<file path="src/rtl/spi_packet_slave.sv">
// SPI slave that exchanges fixed-size packets between an SPI bus, a TX shadow register and an RX FIFO.
// Defining SPI_PACKET_SLAVE_LOOPBACK_EN echoes every accepted RX packet back out on the next transfer.
module spi_packet_slave #(
    parameter int BYTE_SIZE   = 8,
    parameter int PACKET_SIZE = 8,
    parameter int CPOL        = 0,
    parameter int CPHA        = 0,
    parameter int FIFO_DEPTH  = 4,
    localparam int W  = BYTE_SIZE * PACKET_SIZE,
    localparam int CW = $clog2(FIFO_DEPTH) + 1
) (
    input  logic          clkIn,
    input  logic          nResetIn,
    input  logic          ssIn,
    input  logic          sckIn,
    input  logic          mosiIn,
    output logic          misoOut,
    input  logic [W-1:0]  txDataIn,
    input  logic          txValidIn,
    output logic          txReadyOut,
    output logic [W-1:0]  rxDataOut,
    output logic          rxValidOut,
    input  logic          rxReadyIn,
    output logic [CW-1:0] fifoCountOut,
    output logic          overrunOut,
    output logic          busyOut
);
    localparam int   PW          = $clog2(FIFO_DEPTH);
    localparam int   BW          = $clog2(W + 1);
    localparam logic SCK_IDLE    = (CPOL != 0);
    localparam logic LATE_SAMPLE = (CPHA != 0);
`ifdef SPI_PACKET_SLAVE_LOOPBACK_EN
    localparam logic LOOPBACK = 1'b1;
`else
    localparam logic LOOPBACK = 1'b0;
`endif

    typedef enum logic [1:0] {IDLE, SHIFT, DONE} state_t;

    logic [2:0]    sync1_q, sync2_q, histA_q, histB_q, histC_q, filt;
    logic          ssPrev_q, sckPrev_q;
    logic          ssFilt, sckFilt, mosiFilt, ssFall, ssRise;
    logic          sckEdge, leadEdge, trailEdge, sampleEdge, shiftEdge;
    state_t        state_q;
    logic [BW-1:0] bitCnt_q;
    logic [W-1:0]  txShift_q, rxShift_q, shadow_q, loadData;
    logic          shadowFull_q, miso_q, txFire;
    logic [W-1:0]  mem_q [FIFO_DEPTH];
    logic [PW-1:0] wrPtr_q, rdPtr_q;
    logic [CW-1:0] count_q, count_d;
    logic          overrun_q, push, pop, full, pushOk;

    // Pins {ss, sck, mosi}: two flops against metastability, then a 3-deep majority vote.
    always_ff @(posedge clkIn or negedge nResetIn) begin
        if (!nResetIn) begin
            sync1_q   <= '0;
            sync2_q   <= '0;
            histA_q   <= '0;
            histB_q   <= '0;
            histC_q   <= '0;
            ssPrev_q  <= 1'b0;
            sckPrev_q <= 1'b0;
        end else begin
            sync1_q   <= {ssIn, sckIn, mosiIn};
            sync2_q   <= sync1_q;
            histA_q   <= sync2_q;
            histB_q   <= histA_q;
            histC_q   <= histB_q;
            ssPrev_q  <= ssFilt;
            sckPrev_q <= sckFilt;
        end
    end

    assign filt       = (histA_q & histB_q) | (histA_q & histC_q) | (histB_q & histC_q);
    assign ssFilt     = filt[2];
    assign sckFilt    = filt[1];
    assign mosiFilt   = filt[0];
    assign ssFall     = ssPrev_q & ~ssFilt;
    assign ssRise     = ~ssPrev_q & ssFilt;
    assign sckEdge    = sckFilt ^ sckPrev_q;
    assign leadEdge   = sckEdge & (sckFilt != SCK_IDLE);
    assign trailEdge  = sckEdge & (sckFilt == SCK_IDLE);
    assign sampleEdge = LATE_SAMPLE ? trailEdge : leadEdge;
    assign shiftEdge  = LATE_SAMPLE ? leadEdge : trailEdge;

    assign rxValidOut = (count_q != '0);
    assign pop        = rxValidOut & rxReadyIn;
    assign push       = (state_q == DONE);
    assign full       = (count_q == CW'(FIFO_DEPTH));
    assign pushOk     = push & (~full | pop);
    assign txReadyOut = ~LOOPBACK & ~shadowFull_q;
    assign txFire     = txValidIn & txReadyOut;
    assign loadData   = (LOOPBACK && pushOk) ? rxShift_q : (shadowFull_q ? shadow_q : '0);

    // With CPHA=0 the MSB must already be on MISO before the first sample edge, so it is
    // driven at load time and the trailing edge that closes the previous packet is skipped.
    always_ff @(posedge clkIn or negedge nResetIn) begin
        if (!nResetIn) begin
            state_q      <= IDLE;
            bitCnt_q     <= '0;
            txShift_q    <= '0;
            rxShift_q    <= '0;
            shadow_q     <= '0;
            shadowFull_q <= 1'b0;
            miso_q       <= 1'b0;
        end else begin
            case (state_q)
                IDLE: begin
                    if (ssFall) begin
                        state_q      <= SHIFT;
                        bitCnt_q     <= '0;
                        txShift_q    <= LATE_SAMPLE ? loadData : (loadData << 1);
                        shadowFull_q <= 1'b0;
                        if (!LATE_SAMPLE) miso_q <= loadData[W-1];
                    end else begin
                        miso_q <= 1'b0;
                    end
                end
                SHIFT: begin
                    if (ssRise) begin
                        state_q <= IDLE;
                    end else begin
                        if (sampleEdge) begin
                            rxShift_q <= {rxShift_q[W-2:0], mosiFilt};
                            if (bitCnt_q == BW'(W - 1)) state_q <= DONE;
                            else bitCnt_q <= bitCnt_q + BW'(1);
                        end
                        if (shiftEdge && (LATE_SAMPLE || bitCnt_q != '0)) begin
                            miso_q    <= txShift_q[W-1];
                            txShift_q <= txShift_q << 1;
                        end
                    end
                end
                DONE: begin
                    state_q      <= ssFilt ? IDLE : SHIFT;
                    bitCnt_q     <= '0;
                    txShift_q    <= LATE_SAMPLE ? loadData : (loadData << 1);
                    shadowFull_q <= 1'b0;
                    if (!LATE_SAMPLE) miso_q <= loadData[W-1];
                    if (LOOPBACK && pushOk) begin
                        shadow_q     <= rxShift_q;
                        shadowFull_q <= 1'b1;
                    end
                end
                default: state_q <= IDLE;
            endcase
            if (txFire) begin
                shadow_q     <= txDataIn;
                shadowFull_q <= 1'b1;
            end
        end
    end

    always_comb begin
        count_d = count_q;
        if (pushOk && !pop) count_d = count_q + CW'(1);
        else if (!pushOk && pop) count_d = count_q - CW'(1);
    end

    // Power-of-two depth lets the pointers wrap on their own.
    always_ff @(posedge clkIn or negedge nResetIn) begin
        if (!nResetIn) begin
            wrPtr_q   <= '0;
            rdPtr_q   <= '0;
            count_q   <= '0;
            overrun_q <= 1'b0;
        end else begin
            if (pushOk) wrPtr_q <= wrPtr_q + PW'(1);
            if (pop) rdPtr_q <= rdPtr_q + PW'(1);
            count_q   <= count_d;
            overrun_q <= push & ~pushOk;
        end
    end

    always_ff @(posedge clkIn) begin
        if (pushOk) mem_q[wrPtr_q] <= rxShift_q;
    end

    assign rxDataOut    = rxValidOut ? mem_q[rdPtr_q] : '0;
    assign fifoCountOut = count_q;
    assign overrunOut   = overrun_q;
    assign busyOut      = (state_q != IDLE);
    assign misoOut      = miso_q & ~ssFilt;
endmodule

</file>
<file path="config.mk">
export PLATFORM = asap7
export DESIGN_NAME = spi_packet_slave
export DESIGN_NICKNAME = d
export VERILOG_FILES = /design/src/rtl/spi_packet_slave.sv
export SDC_FILE = /design/constraint.sdc
export NUM_CORES = 1
export LEC_CHECK = 0
export BUFFER_PORTS_ARGS = -buffer_cell BUFx4_ASAP7_75t_R
export CAP_MARGIN = 15
export CORE_UTILIZATION = 40
export CORNER = BC
export DETAILED_ROUTE_END_ITERATION = 10
export PLACE_DENSITY_LB_ADDON = 0.2
export REMOVE_ABC_BUFFERS = 1
export SYNTH_ARGS = -nofsm -noshare
export SYNTH_HDL_FRONTEND = slang
export SYNTH_SLANG_ARGS = --single-unit
export TNS_END_PERCENT = 10
</file>
<file path="constraint.sdc">
# times in ps, capacitances in fF
create_clock -name clkIn -period 635 [get_ports clkIn]
set_input_delay 127 -clock clkIn [delete_from_list [all_inputs] [get_ports clkIn]]
set_output_delay 127 -clock clkIn [all_outputs]
set_load 5 [all_outputs]
</file>
==> results of run 1 <==
[synth_stat cells (6+ instances only)]
library cell,n
NAND2x1_ASAP7_75t_R,270
AO21x1_ASAP7_75t_R,70
BUFx3_ASAP7_75t_R,31
OR3x1_ASAP7_75t_R,136
DFFHQNx1_ASAP7_75t_R,256
AND3x1_ASAP7_75t_R,78
BUFx12f_ASAP7_75t_R,6
AND2x2_ASAP7_75t_R,135
DFFASRHQNx1_ASAP7_75t_R,227
AOI21x1_ASAP7_75t_R,257
NOR2x1_ASAP7_75t_R,69
BUFx2_ASAP7_75t_R,153
INVx1_ASAP7_75t_R,165
OA21x2_ASAP7_75t_R,200
OA211x2_ASAP7_75t_R,195
[power by group through the flow]
| stage | clock network (W) | logic (W) | registers [W] |
|---|---|---|---|
| after global routing | 0.000935 | 0.00106 | 0.00182 |
| final | 0.000891 | 0.00102 | 0.00180 |
| after global placement | 0 | 0.00101 | 0.00183 |
| after CTS | 0.000904 | 0.00102 | 0.00180 |
| after detailed placement | 0 | 0.00102 | 0.00184 |
| after floorplan | 0 | 0.000805 | 0.00187 |
[cell usage in the layout, fill, tap and decap left out, types with 22 or more instances in the layout]
cell type and n:
AO21x1_ASAP7_75t_R 70, DFFASRHQNx1_ASAP7_75t_R 227, BUFx4_ASAP7_75t_R 141, NOR2x1_ASAP7_75t_R 68
AND3x1_ASAP7_75t_R 74, OA21x2_ASAP7_75t_R 200, TIEHIx1_ASAP7_75t_R 227, AOI21x1_ASAP7_75t_R 257
NAND2x1_ASAP7_75t_R 268, DFFHQNx1_ASAP7_75t_R 256, BUFx3_ASAP7_75t_R 22, INVx1_ASAP7_75t_R 165
AND2x2_ASAP7_75t_R 134, BUFx16f_ASAP7_75t_R 25, OR3x1_ASAP7_75t_R 134, OA211x2_ASAP7_75t_R 195
[kinds of logic after synthesis]
kind of cell / synth area share (%)
other cells: 0.0134
buf+inv: 7.05
simple gates: 18.9
xor+xnor: 0.147
compound gates: 24.7
flops: 49.2
fa+ha+maj: 0.0804
[final timing paths]
path                                  to  slack (ps)  cells after the start
hold / removal                histA_q[1]          30                      1
max in group asynchronous     sync1_q[1]         418                      2
setup / recovery           rxDataOut[30]         133                      4
setup reg to reg           rxShift_q[42]         227                      5
min in group asynchronous    shadow_q[7]          74                      1
hold reg to reg               histA_q[1]          30                      1
[worst max-delay path: cells and delay by family, from the launching register on]
family                 cells  cell delay (ps)
DFF                        1              117
AOI/OAI and AO/OA          2               62
buffers and inverters      2               69
[per-layer routing]
metal | global-route usage [%] | vias up | routed length (um)
M4 | 1.37 | 86 | 432
M5 | 1.12 | 0 | 125
M6 | 0 | 0 | 0
M3 | 17.8 | 828 | 3320
M2 | 20.3 | 11900 | 2710
M7 | 0 | - | 0
M1 | - | 7897 | -
[flip-flops by register name, indices dropped and copies added, names as in the netlist]
| register | flops |
|---|---|
| histC_q | 3 |
| sckPrev_q | 1 |
| bitCnt_q | 7 |
| state_q | 2 |
| sync1_q | 3 |
| overrunOut | 1 |
| txShift_q | 63 |
| shadow_q | 64 |
| fifoCountOut | 3 |
| histB_q | 3 |
| rxShift_q | 64 |
| shadowFull_q | 1 |
| ssPrev_q | 1 |
| sync2_q | 3 |
| rdPtr_q | 2 |
| mem_q | 256 |
| miso_q | 1 |
| wrPtr_q | 2 |
| histA_q | 3 |
[metrics by stage]
stage	total power [W]	setup WS (ps)	setup TNS [ps]	instances
5_1_grt	0.00382	129	0	2796
3_5_place_dp	0.00285	218	0	2746
2_1_floorplan	0.00267	-206	-13373	2312
6_report	0.00370	133	0	2796
3_3_place_gp	0.00284	234	0	2746
4_1_cts	0.00372	151	0	2795
[area by class of cell]
| type | instances | area (um2) |
|---|---|---|
| tie | 227 | 9.93 |
| timing repair buffer | 172 | 17.8 |
| sequential | 483 | 161 |
| clock inverter | 8 | 1.04 |
| tap | 263 | 7.67 |
| inverter | 166 | 7.29 |
| multi-input combinational | 1436 | 143 |
| clock buffer | 41 | 10.4 |
| fill | 4007 | 450 |
==> implementation parameters, run 1 <==
Parameter                              Value

CTS
  Clock latency on the worst-skew pair    77 ps
  Cell at the root of the clock tree    BUFx8_ASAP7_75t_R
  Clock tree from TritonCTS    built
  Buffer depth of the longest clock path    3
  CTS-repair resized insts    0
  Setup fix buffers added after clock tree synthesis    0
  Number of buffers inserted for hold repair after clock tree synthesis    0
  CTS Sinks    483
  Clock buffers created by TritonCTS    27
  Clock-pin transition on the worst setup and hold timing paths    14 ps
  CTS H-tree lvls    1

Global routing
  Largest net degree at the start of global routing    123
  Remaining global-route overflow    0
  Number of global-route vias before repair    19400
  Total track usage    8.37%
  Wire length of the first global-routing pass    10.3 mm

Place
  Port Buffer Count    142
  Placed cell areas    346 um2
  Half-perimeter wire length after placement    3.89 mm
  Final weighted congestion in routability-driven placement    0.522

Synth
  Leading cell types by total area after synthesis    DFFASRHQNx1_ASAP7_75t_R (26%), DFFHQNx1_ASAP7_75t_R (23%), AOI21x1_ASAP7_75t_R (9.2%)
  Share of async-settable or async-resettable flops after synthesis    47.0%
  Post-Synthesis Cell Area    327 um2
  Sequential-to-total area share from yosys stat    49.2%
  Mean instance size in the synthesized netlist    0.143 um2
  Number of instances in the synthesized netlist    2278
  Synth warn    1
  Area share of the largest cell type after synthesis    26.3%
  Cell type with the highest aggregate area in the netlist    DFFASRHQNx1_ASAP7_75t_R
  Number of distinct standard cells referenced by the synthesized netlist    31
  Flip-flop and latch count after synthesis    483
  Top FF cell, synth    DFFHQNx1_ASAP7_75t_R

Timing
  Finish-stage setup viols    0
  Max Clock Skew    8.42 ps
  Slew @ Worst Pin    292 ps
  Worst max-slew margin expressed relative to the limit    8.72%
  Clock period minus worst slack    502 ps
  FMAX    1990 MHz
  Worst hold slack    29.9 ps
  Final Cycle Share    79.0%
  Max-slew violation total from the final report    0
  RSZ-0062 raised after global routing    false
  Final hold vios    0

Final layout
  Number of nets in the final layout    2584
  Area added between synthesis and finish    9.67%
  Share of the core filled with cells in the final layout    44.3%
  Proportion of layout cells with a drive suffix above 1    30.5%
  Post-route cell area    358 um2
  Number of diodes    0

Floorplanning
  Die Outline Area    935 um2
  Number of placed I/O pins    143
  Die span in x    30.6 um
  Core Region    808 um2
  Number of core rows    105
  DIE HEIGHT    30.6 um
  Initial core utilization    40.4%

Routing
  Post-detailed-route DRC marker count    0
  Total routed wirelength    6.59 mm
  Detail-routed via count per cell    7.40
  Residual antenna-violating net count after detailed routing    0
  Detailed-routing iteration count for the pre-antenna-repair pass    4
  Detailed Route Iter0 Violations    444
  Average routed wire per standard cell    2.36 um
  Detailed-route via count    20700

Power and ir drop
  Leakage power figure    221 nW
  Power per cell area    10300 nW/um2
  Largest voltage drop on the vdd net    4.26 mV
  Combinational group share of total power    27.4%
  Sequential group share of total power    48.5%
  Relative contribution of the clock network to total power    24.1%
  Power Internal    0.00248 W
  Net switching power    0.00123 W
  Sw Ratio    33.1%

Setup path
  Setup Crit Path Kind    flop to primary output
  Delay contributed by the slowest stage of the critical path    117 ps
  Worst setup EP type    primary output
  Required time of the critical path    508 ps
  Max FO, Critical Path    44
  Kind of start point of the critical path    flop
  Worst setup path start    rdPtr_q[0]
  Cell with the largest stage delay on the worst path    DFFASRHQNx1_ASAP7_75t_R
  Cells along the critical path    BUFx6f, OA211x2, OA21x2, BUFx4
  CP Data Arrival Time    375 ps
  R2R Path Start    histA_q[1]

Run status
  Status    finished clean

Worst hold path
  Min-Delay Startpoint    sync2_q[1]
  HP Class    flop to flop

Run
  Number of maximum-capacitance constraint violations    0
No activity file was read; power rests on OpenSTA's default activity.
==> inputs of run 2 (changes only) <==
Settings changed: ABC_AREA set to 1.
Clock period 635 ps to 440 ps, I/O delays scaled along.
==> implementation parameters, run 2 <==
Parameter                              Value

Routing
  Detail-routed via count per cell    7.21 (-2.7%)
  Total routed wirelength    6.58 mm (-0.11%)
  Post-detailed-route DRC marker count    0 (unchanged)
  Detailed-route via count    21000 (+1.5%)
  Detailed Route Iter0 Violations    414 (-6.8%)
  Detailed-routing iteration count for the pre-antenna-repair pass    4 (unchanged)
  Residual antenna-violating net count after detailed routing    0 (unchanged)
  Average routed wire per standard cell    2.26 um (-4.2%)

Synth
  Mean instance size in the synthesized netlist    0.141 um2 (-1.8%)
  Post-Synthesis Cell Area    333 um2 (+1.8%)
  Number of instances in the synthesized netlist    2362 (+3.7%)
  Top FF cell, synth    DFFHQNx1_ASAP7_75t_R
  Cell type with the highest aggregate area in the netlist    DFFASRHQNx1_ASAP7_75t_R
  Sequential-to-total area share from yosys stat    48.3% (-0.88 points)
  Area share of the largest cell type after synthesis    25.9% (-0.47 points)
  Share of async-settable or async-resettable flops after synthesis    47.0% (unchanged)
  Leading cell types by total area after synthesis    DFFASRHQNx1_ASAP7_75t_R (26%), DFFHQNx1_ASAP7_75t_R (22%), AO21x1_ASAP7_75t_R (11%)
  Commonest cells in the synthesized netlist    AO21x1_ASAP7_75t_R (402), DFFHQNx1_ASAP7_75t_R (256), INVx1_ASAP7_75t_R (234)
  Synth warn    1 (unchanged)
  Flip-flop and latch count after synthesis    483 (unchanged)
  Number of distinct standard cells referenced by the synthesized netlist    30 (-3.2%)
  Library cell with the highest instance count after synthesis    AO21x1_ASAP7_75t_R

Global routing
  Remaining global-route overflow    0 (unchanged)
  Largest net degree at the start of global routing    129 (+4.9%)
  Total track usage    8.20% (-0.17 points)
  Wire length of the first global-routing pass    10.4 mm (+0.94%)
  Number of global-route vias before repair    19600 (+0.64%)

CTS
  Number of buffers inserted for hold repair after clock tree synthesis    0 (unchanged)
  Clock latency on the worst-skew pair    76 ps (about the same)
  Clock tree from TritonCTS    built
  Clock-pin transition on the worst setup and hold timing paths    17 ps (+3 ps)
  Cell at the root of the clock tree    BUFx8_ASAP7_75t_R
  CTS-repair resized insts    0 (unchanged)
  CTS Sinks    483 (unchanged)
  Setup fix buffers added after clock tree synthesis    0 (unchanged)
  Clock buffers created by TritonCTS    26 (-3.7%)
  CTS H-tree lvls    1 (unchanged)
  Buffer depth of the longest clock path    3 (unchanged)

Floorplanning
  Number of core rows    106 (+0.95%)
  Core Region    824 um2 (+1.9%)
  Number of placed I/O pins    143 (unchanged)
  Initial core utilization    40.4% (about the same)
  DIE HEIGHT    30.8 um (+0.85%)
  Die Outline Area    951 um2 (+1.7%)
  Die span in x    30.8 um (+0.85%)

Timing
  RSZ-0062 raised after global routing    false
  Finish-stage setup viols    0 (unchanged)
  Max Clock Skew    9.42 ps (+1.00 ps)
  Max-slew violation total from the final report    0 (unchanged)
  Clock period minus worst slack    411 ps
  Final Cycle Share    93.3%
  FMAX    2440 MHz
  Final hold vios    0 (unchanged)
  Slew @ Worst Pin    232 ps (-60.0 ps)
  Worst max-slew margin expressed relative to the limit    27.5% (+19 points)
  Worst hold slack    13.3 ps (-16.6 ps)

Power and ir drop
  Leakage power figure    202 nW (-8.7%)
  PnR Total Power    0.00600 W (+62%)
  Largest voltage drop on the vdd net    6.67 mV (+57%)
  Power per cell area    16400 nW/um2 (+59%)

Final layout
  Number of nets in the final layout    2700 (+4.5%)
  Flip-flop count of the largest register, all copies and words added    256 (unchanged)
  Number of diodes    0 (unchanged)
  Commonest non-fill, non-tap cell in the layout    AO21x1_ASAP7_75t_R
  Commonest non-fill, non-tap cells in the layout    AO21x1_ASAP7_75t_R (402), DFFHQNx1_ASAP7_75t_R (256), NAND2x1_ASAP7_75t_R (233)
  Sequential standard cell area    161 um2 (unchanged)
  Multi-input logic area    145 um2 (+0.89%)
  FILL cells    4112 (+2.6%)
  Share of the core filled with cells in the final layout    44.3% (about the same)
  Proportion of layout cells with a drive suffix above 1    19.4% (-11 points)
  Biggest registers after layout    mem_q: 256 flops, rxShift_q: 64 flops, shadow_q: 64 flops
  Largest Register    mem_q
  Area added between synthesis and finish    9.85%

Place
  Port Buffer Count    142 (unchanged)
  Final weighted congestion in routability-driven placement    0.540 (+3.5%)
  Half-perimeter wire length after placement    4.10 mm (+5.5%)

Worst hold path
  HP Class    input pin to flop

Setup path
  Worst setup EP type    primary output
  Required time of the critical path    352 ps (-156 ps)
  Setup Crit Path Kind    flop to primary output
  Max FO, Critical Path    22 (-50%)
  Kind of start point of the critical path    flop
  CP Data Arrival Time    323 ps (-52 ps)

Run status
  Status    finished clean

Run
  Number of maximum-capacitance constraint violations    0 (unchanged)
==> run 2: layer usage <==
| metal | wire, um | GRT usage (%) | up-vias |
|---|---|---|---|
| M7 | 0 | 0 | - |
| M6 | 0 | 0 | 0 |
| M5 | 97 | 1.01 | 0 |
| M4 | 419 | 1.42 | 102 |
| M3 | 3240 | 17.0 | 833 |
| M2 | 2820 | 20.5 | 12000 |
| M1 | - | - | 8053 |
==> run 2: worst paths after layout <==
check / end / from / cells past startpoint / slack (ps)
max in group asynchronous: txShift_q[50] / nResetIn / 2 / 299
worst max register to register: txShift_q[45] / state_q[1] / 8 / 133
min in group asynchronous: sync1_q[1] / nResetIn / 1 / 19
worst min-delay path: sync1_q[1] / sckIn / 1 / 13
worst max-delay path: rxDataOut[37] / fifoCountOut[0] / 7 / 29
worst min register to register: sync2_q[1] / sync1_q[1] / 1 / 30
==> run 2: where the power goes <==
part / total, W / internal [W] / switching [W]
logic: 0.00288 / 0.00115 / 0.00173
clock network: 0.00126 / 0.000664 / 0.000597
registers: 0.00186 / 0.00177 / 0.0000889
==> run 2: layout make-up <==
| type | instances | share of cell area [%] |
|---|---|---|
| Tap cell | 266 | 2.12 |
| Sequential cell | 483 | 44.0 |
| Inverter | 238 | 2.90 |
| Timing Repair Buffer | 194 | 5.61 |
| Tie cell | 227 | 2.72 |
| Clock inverter | 8 | 0.259 |
| Multi-Input combinational cell | 1459 | 39.6 |
| Clock buffer | 40 | 2.81 |
==> run 2: worst max-delay path, stage by stage, from the launching register on <==
cell                     delay (ps)
DFFASRHQNx1_ASAP7_75t_R          54
NAND2x1_ASAP7_75t_R              19
INVx1_ASAP7_75t_R                16
NAND2x1_ASAP7_75t_R              19
INVx2_ASAP7_75t_R                41
BUFx6f_ASAP7_75t_R               38
AOI21x1_ASAP7_75t_R              16
BUFx4_ASAP7_75t_R                24
==> run 2: per-stage QoR <==
step / instance area, um2 / setup slack, ps / instances / TNS [ps]
finish: 365 / 29.3 / 2915 / 0
global route: 365 / 9.20 / 2915 / 0
CTS: 365 / 26.1 / 2915 / 0
detailed placement: 354 / 112 / 2867 / 0
global placement: 354 / 116 / 2866 / 0
floorplan: 325 / -377 / 2407 / -44201
==> run 2: kinds of logic after synthesis <==
family / Yosys count / share of synthesized area, %
adders and majority gates: 1 / 0.0395
DFF: 483 / 48.3
AOI/OAI and AO/OA: 851 / 25.5
and+or+nand+nor: 600 / 17.5
xor gates and xnor gates: 7 / 0.338
buffers and inverters: 419 / 8.27
other: 1 / 0.0132
==> inputs of run 3 (changes only) <==
Clock period 440 ps to 390 ps, I/O delays scaled along.
==> implementation parameters, run 3 (synthesis gave the netlist of run 2 again) <==
Parameter                              Value

Worst hold path
  HP Class    input pin to async pin

Final layout
  Largest Register    mem_q
  FILL cells    4069 (-1.0%)
  Sequential standard cell area    161 um2 (unchanged)
  Flip-flop count of the largest register, all copies and words added    256 (unchanged)
  Biggest registers after layout    mem_q: 256 flops, rxShift_q: 64 flops, shadow_q: 64 flops
  Number of diodes    0 (unchanged)
  Share of the core filled with cells in the final layout    44.4% (+0.089 points)
  Commonest non-fill, non-tap cells in the layout    AO21x1_ASAP7_75t_R (402), DFFHQNx1_ASAP7_75t_R (256), NAND2x1_ASAP7_75t_R (233)
  Proportion of layout cells with a drive suffix above 1    19.5% (+0.18 points)
  Filler-free cell count of the finished design    2921 (+0.21%)
  Multi-input logic area    145 um2 (unchanged)
  Area added between synthesis and finish    10.1%
  Number of nets in the final layout    2706 (+0.22%)
  Commonest non-fill, non-tap cell in the layout    AO21x1_ASAP7_75t_R

CTS
  Clock buffers created by TritonCTS    27 (+3.8%)
  Clock-pin transition on the worst setup and hold timing paths    13 ps (-4 ps)
  CTS Sinks    483 (unchanged)
  Clock latency on the worst-skew pair    76 ps (about the same)
  Cell at the root of the clock tree    BUFx8_ASAP7_75t_R
  CTS H-tree lvls    1 (unchanged)
  Clock tree from TritonCTS    built
  Buffer depth of the longest clock path    3 (unchanged)

Routing
  Residual antenna-violating net count after detailed routing    0 (unchanged)
  Post-detailed-route DRC marker count    0 (unchanged)
  Detail-routed via count per cell    7.15 (-0.82%)
  Total routed wirelength    6.57 mm (-0.20%)
  Average routed wire per standard cell    2.25 um (-0.40%)
  Detailed Route Iter0 Violations    426 (+2.9%)
  Detailed-routing iteration count for the pre-antenna-repair pass    4 (unchanged)
  Detailed-route via count    20900 (-0.61%)

Place
  Port Buffer Count    142 (unchanged)
  Final weighted congestion in routability-driven placement    0.530 (-1.9%)
  Placed Instances    2867 (unchanged)
  Half-perimeter wire length after placement    4.06 mm (-1.0%)

Timing
  Final Cycle Share    96.6%
  Final hold vios    0 (unchanged)
  Worst hold slack    12.6 ps (-0.736 ps)
  Max Clock Skew    8.86 ps (-0.561 ps)
  Slew @ Worst Pin    259 ps (+26.4 ps)
  RSZ-0062 raised after global routing    false
  Worst max-slew margin expressed relative to the limit    19.2% (-8.3 points)
  FMAX    2660 MHz
  Max-slew violation total from the final report    0 (unchanged)
  Finish-stage setup viols    0 (unchanged)
  Clock period minus worst slack    377 ps

Floorplanning
  Die Outline Area    951 um2 (unchanged)
  Number of placed I/O pins    143 (unchanged)
  Number of core rows    106 (unchanged)
  DIE HEIGHT    30.8 um (unchanged)
  Initial core utilization    40.4% (unchanged)
  Core Region    824 um2 (unchanged)
  Die span in x    30.8 um (unchanged)

Setup path
  Register-to-register setup slack    67 ps (-66 ps)
  Timing endpoint of the critical path    rxDataOut[24]
  R2r endpoint    mem_q[3][13]
  Required time of the critical path    312 ps (-40 ps)
  Number of cells on the worst reg-to-reg path    8 (unchanged)
  CP Data Arrival Time    299 ps (-24 ps)
  Setup Crit Path Kind    flop to primary output
  R2R Path Start    state_q[0]
  Worst setup EP type    primary output
  Worst setup path start    rdPtr_q[1]
  Kind of start point of the critical path    flop
  Max FO, Critical Path    96 (+340%)

Global routing
  Wire length of the first global-routing pass    10.4 mm (-0.19%)
  Total track usage    8.20% (about the same)
  Remaining global-route overflow    0 (unchanged)
  Number of global-route vias before repair    19600 (-0.051%)
  Largest net degree at the start of global routing    129 (unchanged)

Power and ir drop
  Largest voltage drop on the vdd net    9.48 mV (+42%)
  Leakage power figure    202 nW (about the same)
  Power per cell area    18500 nW/um2 (+12%)

Run status
  Status    finished clean

Run
  Number of maximum-capacitance constraint violations    0 (unchanged)
-- run 3: timing repair --
| item | 4_1_cts | 5_1_grt |
|---|---|---|
| gates resized for setup | 1 | 3 |
| hold buffers | 3 | 0 |
| setup endpoints to repair | 32 | 29 |
| setup buffers | 0 | 2 |
| endpoints found under the hold margin | 3 | 0 |
-- run 3: worst max-delay path, cell delays in order (launching register included) --
cell and delay [ps]:
DFFASRHQNx1_ASAP7_75t_R 50, INVx3_ASAP7_75t_R 8, BUFx6f_ASAP7_75t_R 19, AO21x1_ASAP7_75t_R 40
AO21x1_ASAP7_75t_R 17, AOI21x1_ASAP7_75t_R 9, BUFx4_ASAP7_75t_R 22
-- run 3: per-stage QoR --
step	instance area [um2]	total power (W)	setup TNS [ps]	setup WS (ps)
after floorplan	325	0.00478	-55305	-417
final	366	0.00676	0	13.4
after detailed placement	355	0.00545	0	76.7
after CTS	366	0.00681	0	0.852
after global routing	366	0.00700	0	1.69
after global placement	355	0.00544	0	76.9
-- run 3: per-layer routing --
layer	routed length [um]	GRT usage (%)	part of all wire [%]	vias to the layer above
M5	108	1.09	1.6	0
M3	3230	17.0	49	810
M7	0	0	0	-
M4	419	1.46	6.4	111
M1	-	-	-	8065
M6	0	0	0	0
M2	2810	20.3	43	11900
-- run 3: where the power goes --
| group | switching [W] | internal, W |
|---|---|---|
| logic | 0.00196 | 0.00132 |
| registers | 0.000108 | 0.00200 |
| clock network | 0.000681 | 0.000697 |
| total | 0.00274 | 0.00401 |
-- run 3: final cells by class --
cell class | count | share of cell area [%]
clock buffer | 39 | 2.62
clock inverter | 10 | 0.366
inverter | 238 | 2.90
multi-input combinational | 1459 | 39.5
sequential | 483 | 43.9
tap | 266 | 2.12
tie | 227 | 2.71
timing repair buffer | 199 | 5.86
-- run 3: worst min-delay path by stage --
stage	start	to	slack [ps]	cells after the start
CTS	ssIn	sync1_q[2]	10	2
global placement	sync2_q[2]	histA_q[2]	32	1
floorplan	sync2_q[0]	histA_q[0]	31	1
global route	nResetIn	sync1_q[1]	11	1
finish	nResetIn	sync1_q[1]	13	1
detailed placement	sync1_q[2]	sync2_q[2]	32	1
